[src/rtl/rf_pkg.sv]
// Shared encodings and default widths for the register-file command engine.
package rf_pkg;

  localparam int unsigned DATA_W_DEF = 8;
  localparam int unsigned ADDR_W_DEF = 3;

  typedef enum logic [1:0] {
    OP_WRITE = 2'b00,
    OP_READ  = 2'b01,
    OP_ADD   = 2'b10,
    OP_SWAP  = 2'b11
  } op_e;

  typedef enum logic [1:0] {
    ST_IDLE = 2'b00,
    ST_EXEC = 2'b01,
    ST_WB2  = 2'b10,
    ST_RESP = 2'b11
  } state_e;

endpackage

[src/rtl/rf_cmd_engine.sv]
// Command-driven initiator for reg_file: executes WRITE/READ/ADD/SWAP and
// returns one valid/ready response per accepted command.
module rf_cmd_engine
  import rf_pkg::*;
#(
  parameter int unsigned DATA_W = DATA_W_DEF,
  parameter int unsigned ADDR_W = ADDR_W_DEF
) (
  input  logic              clk,
  input  logic              rst_n,
  input  logic              cmd_valid,
  output logic              cmd_ready,
  input  logic [1:0]        cmd_op,
  input  logic [ADDR_W-1:0] cmd_dst,
  input  logic [ADDR_W-1:0] cmd_src1,
  input  logic [ADDR_W-1:0] cmd_src2,
  input  logic [DATA_W-1:0] cmd_imm,
  output logic              rsp_valid,
  input  logic              rsp_ready,
  output logic [DATA_W-1:0] rsp_data,
  output logic              rsp_carry,
  output logic              rf_we,
  output logic [ADDR_W-1:0] rf_wr_addr,
  output logic [DATA_W-1:0] rf_wr_data,
  output logic [ADDR_W-1:0] rf_rd_addr1,
  output logic [ADDR_W-1:0] rf_rd_addr2,
  input  logic [DATA_W-1:0] rf_rd_data1,
  input  logic [DATA_W-1:0] rf_rd_data2
);

  state_e            state;
  state_e            next_state;
  op_e               op_q;
  logic [ADDR_W-1:0] dst_q;
  logic [ADDR_W-1:0] src1_q;
  logic [ADDR_W-1:0] src2_q;
  logic [DATA_W-1:0] imm_q;
  logic [DATA_W-1:0] tmp_q;
  logic [DATA_W-1:0] tmp_d;
  logic [DATA_W-1:0] rsp_data_d;
  logic              rsp_carry_d;
  logic [DATA_W:0]   add_sum;
  logic              accept;

  assign accept      = (state == ST_IDLE) && cmd_valid && cmd_ready;
  assign add_sum     = {1'b0, rf_rd_data1} + {1'b0, rf_rd_data2};
  assign rf_rd_addr1 = src1_q;
  assign rf_rd_addr2 = src2_q;

  always_ff @(posedge clk or negedge rst_n) begin
    if (!rst_n) state <= ST_IDLE;
    else        state <= next_state;
  end

  // Next state, reg_file write port and response datapath.
  always_comb begin
    next_state  = state;
    rf_we       = 1'b0;
    rf_wr_addr  = dst_q;
    rf_wr_data  = imm_q;
    rsp_data_d  = rsp_data;
    rsp_carry_d = rsp_carry;
    tmp_d       = tmp_q;
    case (state)
      ST_IDLE: begin
        if (accept) next_state = ST_EXEC;
      end
      ST_EXEC: begin
        next_state  = ST_RESP;
        rsp_carry_d = 1'b0;
        case (op_q)
          OP_WRITE: begin
            rf_we      = 1'b1;
            rsp_data_d = imm_q;
          end
          OP_READ: begin
            rsp_data_d = rf_rd_data1;
          end
          OP_ADD: begin
            rf_we       = 1'b1;
            rf_wr_data  = add_sum[DATA_W-1:0];
            rsp_data_d  = add_sum[DATA_W-1:0];
            rsp_carry_d = add_sum[DATA_W];
          end
          OP_SWAP: begin
            // First half of the swap; old src1 parks in tmp for WB2.
            rf_we      = 1'b1;
            rf_wr_addr = src1_q;
            rf_wr_data = rf_rd_data2;
            tmp_d      = rf_rd_data1;
            next_state = ST_WB2;
          end
        endcase
      end
      ST_WB2: begin
        rf_we       = 1'b1;
        rf_wr_addr  = src2_q;
        rf_wr_data  = tmp_q;
        rsp_data_d  = tmp_q;
        rsp_carry_d = 1'b0;
        next_state  = ST_RESP;
      end
      ST_RESP: begin
        if (rsp_valid && rsp_ready) next_state = ST_IDLE;
      end
    endcase
  end

  always_ff @(posedge clk or negedge rst_n) begin
    if (!rst_n) begin
      cmd_ready <= 1'b0;
      rsp_valid <= 1'b0;
      rsp_data  <= '0;
      rsp_carry <= 1'b0;
      tmp_q     <= '0;
      op_q      <= OP_WRITE;
      dst_q     <= '0;
      src1_q    <= '0;
      src2_q    <= '0;
      imm_q     <= '0;
    end else begin
      cmd_ready <= (next_state == ST_IDLE);
      rsp_valid <= (next_state == ST_RESP);
      rsp_data  <= rsp_data_d;
      rsp_carry <= rsp_carry_d;
      tmp_q     <= tmp_d;
      if (accept) begin
        op_q   <= op_e'(cmd_op);
        dst_q  <= cmd_dst;
        src1_q <= cmd_src1;
        src2_q <= cmd_src2;
        imm_q  <= cmd_imm;
      end
    end
  end

endmodule
[config.mk]
export PLATFORM = ihp-sg13g2
export DESIGN_NAME = rf_cmd_engine
export DESIGN_NICKNAME = d
export VERILOG_FILES = /design/src/rtl/rf_pkg.sv /design/src/rtl/rf_cmd_engine.sv
export SDC_FILE = /design/constraint.sdc
export NUM_CORES = 1
export LEC_CHECK = 0
export ABC_CLOCK_PERIOD_IN_PS = 1400
export BUFFER_PORTS_ARGS = -buffer_cell sg13g2_buf_2
export CAP_MARGIN = 20
export CORE_AREA = 22 22 136 139
export DETAILED_ROUTE_END_ITERATION = 12
export DIE_AREA = 0 0 158 161
export GPL_TIMING_DRIVEN = 1
export MAX_ROUTING_LAYER = Metal4
export SLEW_MARGIN = 5
export SYNTH_ARGS = -nofsm -noshare
export SYNTH_HDL_FRONTEND = slang
export SYNTH_SLANG_ARGS = --single-unit
export TNS_END_PERCENT = 100
[constraint.sdc]
create_clock -name clk -period 1.4 [get_ports clk]
set_clock_uncertainty 0.05 [all_clocks]
set_input_delay 0.35 -clock clk [delete_from_list [all_inputs] [get_ports clk]]
set_output_delay 0.35 -clock clk [all_outputs]
set_load 0.05 [all_outputs]
==> results of run 1 <==
[worst paths after layout]
path	cells past startpoint	to	slack [ns]
setup / recovery	8	rf_wr_data[6]	-0.44
hold / removal	3	imm_q[2]	0.24
setup reg to reg	8	rsp_data[6]	0.08
hold reg to reg	1	dst_q[1]	0.27
max in group asynchronous	2	tmp_q[2]	0.63
min in group asynchronous	1	imm_q[1]	0.31
[layout make-up]
class                           instances  area (um2)  share of cell area, %
Multi-Input combinational cell        221        2518                  37.33
Timing Repair Buffer                  190        2047                  30.34
Sequential cell                        40        1967                  29.16
Clock buffer                            9       130.6                  1.937
Inverter                               14       83.46                  1.237
[kinds of logic (layout without fill, tap and decap cells)]
group           after synthesis  after routing  share of synthesized area (%)
compound gates               69             69                          15.72
flops                        40             40                          42.90
mux                          32             32                          12.71
simple gates                105            105                          20.02
xor+xnor                     15             15                          4.766
buf+inv                      26            213                          3.892
[per-layer routing]
metal	GRT usage, %	up-vias	share of wire, %
Metal1	-	1435	-
Metal2	16.66	1239	49
Metal3	11.33	91	46
Metal4	0.2143	0	4.9
Metal5	-	-	0
[Yosys cell counts]
library cell and count:
xnor2_1 9, or2_1 2, mux2_1 32, nand2_2 1, nor4_1 3, a21o_1 5, nand4_1 2, nand3_1 12
o21ai_1 27, and3_1 3, or3_1 1, a22oi_1 11, buf_2 4, nor2b_1 9, nand3b_1 1, nor3_1 5
nand2b_1 4, buf_4 1, and2_1 9, dfrbpq_1 40, a221oi_1 10, a21oi_1 16, xor2_1 6, nor2_1 28
nand2b_2 1, buf_1 7, inv_1 14, nand2_1 22, nor4_2 1, and4_1 1
[flip-flops by register name, summed over array words and instances (netlist names), 2 cells and up]
register and cells:
imm_q 8, rsp_data 8, tmp_q 8, dst_q 3, rf_rd_addr1 3, rf_rd_addr2 3
op_q 2, state 2
[placed cells by master, fill, tap and decap left out, drive strengths merged]
cell and count:
nor3 5, nor2 28, nand3b 1, nor2b 9, nor4 4, buf 199, inv 14, nand2b 5
mux2 32, o21ai 27, or3 1, dfrbpq 40, xnor2 9, nand4 2, and3 3, or2 2
nand3 12, a21oi 16, and4 1, a22oi 11, a221oi 10, xor2 6, nand2 23, a21o 5
and2 9
[power breakdown]
part           internal [mW]  total [mW]  switching (mW)
registers               2.23        2.47           0.245
clock network          0.236       0.501           0.265
logic                   1.58        3.45            1.87
[worst max-delay path, cell delays in order]
cell and delay, ns:
buf_16 0.05, a22oi_1 0.10, or3_1 0.22, and2_1 0.10
a221oi_1 0.21, xor2_1 0.12, o21ai_1 0.13, buf_4 0.16
[through the flow]
step           power (mW)  utilization (%)
2_1_floorplan       4.261                -
3_3_place_gp        5.209            45.67
3_5_place_dp        5.258            45.67
4_1_cts             6.206            50.46
5_1_grt             6.752            52.29
6_report            6.428            52.29
[repair_timing]
action / CTS / global route
setup buffers: 13 / 16
resized for setup: 65 / 17
pin swaps: 25 / 20
endpoints found under the setup margin: 12 / 12
hold endpoints to repair: 0 / 0
==> flow_summary.json, run 1 <==
{
  "status": "finished with violations",
  "violations": "negative setup slack",
  "syn_area_um2": 4569,
  "drc": 0,
  "place_ws_ns": -0.4401,
  "routedWlPerCell_um": 26.84,
  "drt-total-wl_um": 12720,
  "hold_slack_ns": 0.2432,
  "syn_inst": 287,
  "rsz0062_at_grt": "true",
  "worst_pin_slew_ns": 0.2821,
  "power.density_nw_per_um2": 952.9,
  "hold_start": "cmd_imm[2]",
  "clk_pin_slew_ns": 0.04,
  "ys_ff_latch": 40,
  "dp_cells": 442,
  "drive_gt1_share_pct": 27.85,
  "end_kind": "output port",
  "drv_fanout": 0,
  "postCtsHoldBufs": 0,
  "htreeDepth": 3,
  "cp_max_fo": 4,
  "drt-metal2-wl_um": 6285,
  "min_period_ns": 1.837,
  "place_area_um2": 5891,
  "tapCellCount": 0,
  "critPathLaunchType": "primary input",
  "grt_pass1_vias": 2856,
  "grt_pass1_wl_um": 19200,
  "root_buffer": "buf_4",
  "die_area_um2": 25440,
  "timing.final.crit_share_pct": 131.2,
  "r2r-start": "state[1]",
  "grt_usage_pct": 9.560,
  "route.metal4.wl_um": 622,
  "max_freq_mhz": 544.3,
  "final_design_area_no_fill_um2": 6746,
  "syn_nets": 326,
  "slew_viol_final": 0,
  "die_width_um": 158,
  "first_pass_iters": 4,
  "start_util_pct": 35.41,
  "dr_wl_metal3_um": 5815,
  "area_growth_pct": 47.66,
  "dp_hpwl_um": 9912,
  "clock_path_buffers": 2,
  "startpoint": "rf_rd_data2[1]",
  "cts-buffers-inserted": 9,
  "synth_area_leaders": "dfrbpq_1, mux2_1, o21ai_1, nor2_1, nand2_1",
  "ys_seq_area_share_pct": 42.90,
  "ir_worst_vdd_uv": 10190,
  "ant_nets": 0,
  "critPathArrivalTime_ns": 1.44,
  "num_rows": 30,
  "worstPathRequired_ns": 1.00,
  "final_net_count": 515,
  "clock-sinks": 40,
  "p_leak_nw": 435.5,
  "worstSetupPathType": "primary input to output port",
  "diodes": 0,
  "insertion_delay_ns": 0.23,
  "grt-ovfl-total": 0,
  "core-area_um2": 12900,
  "vias": 2765,
  "syn_area_per_cell_um2": 15.92,
  "drtIter0Drc": 137,
  "vias_per_cell": 5.833,
  "worst_hold_path_type": "primary input to flop",
  "yosys.area.top_type": "dfrbpq_1",
  "instances_no_fill": 474,
  "timing.slew.headroom_pct": 88.75,
  "final_hold_viol_count": 0,
  "ys_warn_count": 1,
  "numPortBuffers": 67,
  "drv_cap": 0,
  "die_y_um": 161,
  "ios": 68,
  "setup_slack_ns": -0.4373,
  "antenna_found_initial": 0,
  "num-fill-cells": 732,
  "yosysTopAreaCellShare_pct": 42.90,
  "gp_congestion": 0.6696,
  "grt_max_degree": 9,
  "cts_tree": "built",
  "setup_viol": 12,
  "synth.distinct_cells": 30,
  "final.setup.tns_ns": -2.708
}
Power figures use the tool's default switching activity.
==> inputs of run 2 (changes only) <==
ABC_AREA = 1   (was not set)
CORE_AREA = 22 22 140 143   (was 22 22 136 139)
DIE_AREA = 0 0 162 165   (was 0 0 158 161)
==> flow_summary.json, run 2 <==
{
  "status": "finished with violations",
  "violations": "negative setup slack",
  "max_freq_mhz": 521.0,
  "timing.slew.headroom_pct": 90.97,
  "reg_top3": "imm_q (8), rsp_data (8), tmp_q (8)",
  "slew_viol_final": 0,
  "first_pass_iters": 4,
  "drive_gt1_share_pct": 28.44,
  "ys_seq_area_share_pct": 47.86,
  "worst_hold_path_type": "primary input to flop",
  "clock_path_buffers": 2,
  "syn_area_um2": 4095,
  "worst_pin_slew_ns": 0.2265,
  "syn_inst": 265,
  "tapCellCount": 0,
  "drv_cap": 0,
  "routedWlPerCell_um": 25.24,
  "ant_nets": 0,
  "ir_worst_vdd_uv": 18000,
  "ios": 68,
  "syn_area_per_cell_um2": 15.45,
  "critPathLaunchType": "primary input",
  "muxShareOfSynthArea_pct": 9.748,
  "antenna_found_initial": 0,
  "area_growth_pct": 45.77,
  "dp_hpwl_um": 8633,
  "gp_congestion": 0.6735,
  "p_leak_nw": 523.7,
  "num_rows": 31,
  "synth_area_leaders": "dfrbpq_1, mux2_1, nand2_1, a21oi_1, nor2_1",
  "yosys.area.top_type": "dfrbpq_1",
  "worstPathRequired_ns": 1.00,
  "worstSetupPathType": "primary input to output port",
  "drv_fanout": 0,
  "yosysTopAreaCellShare_pct": 47.86,
  "postCtsHoldBufs": 0,
  "insertion_delay_ns": 0.23,
  "syn_nets": 304,
  "vias_per_cell": 5.451,
  "final.setup.tns_ns": -4.126,
  "instances_no_fill": 450,
  "end_kind": "output port",
  "synth.distinct_cells": 27,
  "final_net_count": 491,
  "min_period_ns": 1.919,
  "synth-simple-area-share_pct": 24.77,
  "core-area_um2": 13780,
  "synth.most_common_cell": "nand2_1",
  "grt_pass1_vias": 2573,
  "power.density_nw_per_um2": 1107,
  "clk_pin_slew_ns": 0.04,
  "cts_tree": "built",
  "clock-sinks": 40,
  "die_area_um2": 26730,
  "drc": 0,
  "grt_usage_pct": 7.963,
  "setup_viol": 13,
  "start_util_pct": 29.72,
  "ys_warn_count": 1,
  "vias": 2453,
  "num-fill-cells": 869,
  "numPortBuffers": 67,
  "critPathArrivalTime_ns": 1.52,
  "drt-total-wl_um": 11360,
  "drtIter0Drc": 144,
  "cp_max_fo": 2,
  "rsz0062_at_grt": "true",
  "grt-ovfl-total": 0,
  "final_cell_mix": "buf_1, buf_2, nand2_1, dfrbpq_1, mux2_1",
  "die_width_um": 162,
  "grt_pass1_wl_um": 16750,
  "cts-buffers-inserted": 9,
  "root_buffer": "buf_4",
  "yosys-top-cells-count": "nand2_1, dfrbpq_1, nor2_1, mux2_1, a21oi_1",
  "ys_ff_latch": 40,
  "grt_max_degree": 9,
  "die_y_um": 165,
  "dp_cells": 402,
  "synth_compound_area_share_pct": 11.56,
  "htreeDepth": 3,
  "synth_xor_area_share_pct": 1.418,
  "synth_top_flop_cell": "dfrbpq_1",
  "synth_comb_area_leader": "simple AND/OR/NAND/NOR gates",
  "diodes": 0,
  "setup_slack_ns": -0.5194,
  "timing.final.crit_share_pct": 137.1,
  "final_hold_viol_count": 0,
  "final_common_cell": "buf_1"
}
-- run 2: what timing repair did --
| action | in CTS | in global routing |
|---|---|---|
| resized for setup | 30 | 20 |
| setup buffers | 47 | 7 |
| pin swaps | 11 | 6 |
| endpoints found under the hold margin | 0 | 0 |
| setup endpoints to repair | 13 | 19 |
-- run 2: worst max-delay path, cell delays in order --
cell and delay [ns]:
buf_16 0.05, nand2_2 0.05, o21ai_1 0.16, nand2_2 0.10, nand2_2 0.06, nand2_2 0.05, nand3_1 0.06, buf_1 0.08
buf_1 0.08, a21oi_2 0.05, nand3b_1 0.12, o21ai_1 0.14, buf_4 0.17
-- run 2: logic make-up (layout without fill, tap and decap cells) --
group                  count (synthesis)  count (layout)
flip-flops                            40              40
buffers and inverters                 28             213
AND/OR/NAND/NOR                      123             123
XOR/XNOR                               4               4
AO/OA/AOI/OAI                         48              48
multiplexers                          22              22
-- run 2: metal layers --
metal / up-vias / wire length (um) / track usage, %
Metal3: 81 / 5109 / 9.343
Metal5: - / 0 / -
Metal4: 0 / 540 / 0.1047
Metal1: 1296 / - / -
Metal2: 1076 / 5707 / 13.98
-- run 2: final cells by class --
type                            count  area [um2]  share of cell area [%]
Multi-Input combinational cell    197        2010                   33.68
Sequential cell                    40        1965                   32.92
Timing Repair Buffer              184        1735                   29.06
Clock buffer                        9       130.6                   2.188
Inverter                           20       128.8                   2.158
-- run 2: report_power, final --
group | total, mW | internal [mW] | switching (mW)
registers | 2.56 | 2.33 | 0.234
clock network | 0.503 | 0.236 | 0.267
logic | 3.54 | 1.43 | 2.11
total | 6.61 | 3.99 | 2.61
-- run 2: final timing paths --
path | cells after the start | startpoint | end | slack, ns
setup / recovery | 13 | rf_rd_data1[0] | rf_wr_data[5] | -0.52
hold / removal | 3 | cmd_op[1] | op_q[1] | 0.24
setup reg to reg | 17 | op_q[1] | rsp_data[4] | -0.18
hold reg to reg | 2 | tmp_q[7] | tmp_q[7] | 0.26
max in group asynchronous | 3 | rst_n | dst_q[0] | 0.62
min in group asynchronous | 1 | rst_n | rsp_data[7] | 0.34
-- run 2: metrics by stage --
| step | area, um2 | total power [mW] | setup slack, ns | utilization [%] | hold slack [ns] |
|---|---|---|---|---|---|
| 2_1_floorplan | 4133 | 4.523 | -0.3626 | - | 0.2295 |
| 3_3_place_gp | 5258 | 5.550 | -0.5291 | 38.16 | 0.2454 |
| 3_5_place_dp | 5258 | 5.595 | -0.5617 | 38.16 | 0.2456 |
| 5_1_grt | 5969 | 6.973 | -0.6206 | 43.32 | 0.2235 |
| 4_1_cts | 5900 | 6.481 | -0.5086 | 42.82 | 0.2282 |
| 6_report | 5969 | 6.608 | -0.5194 | 43.32 | 0.2429 |
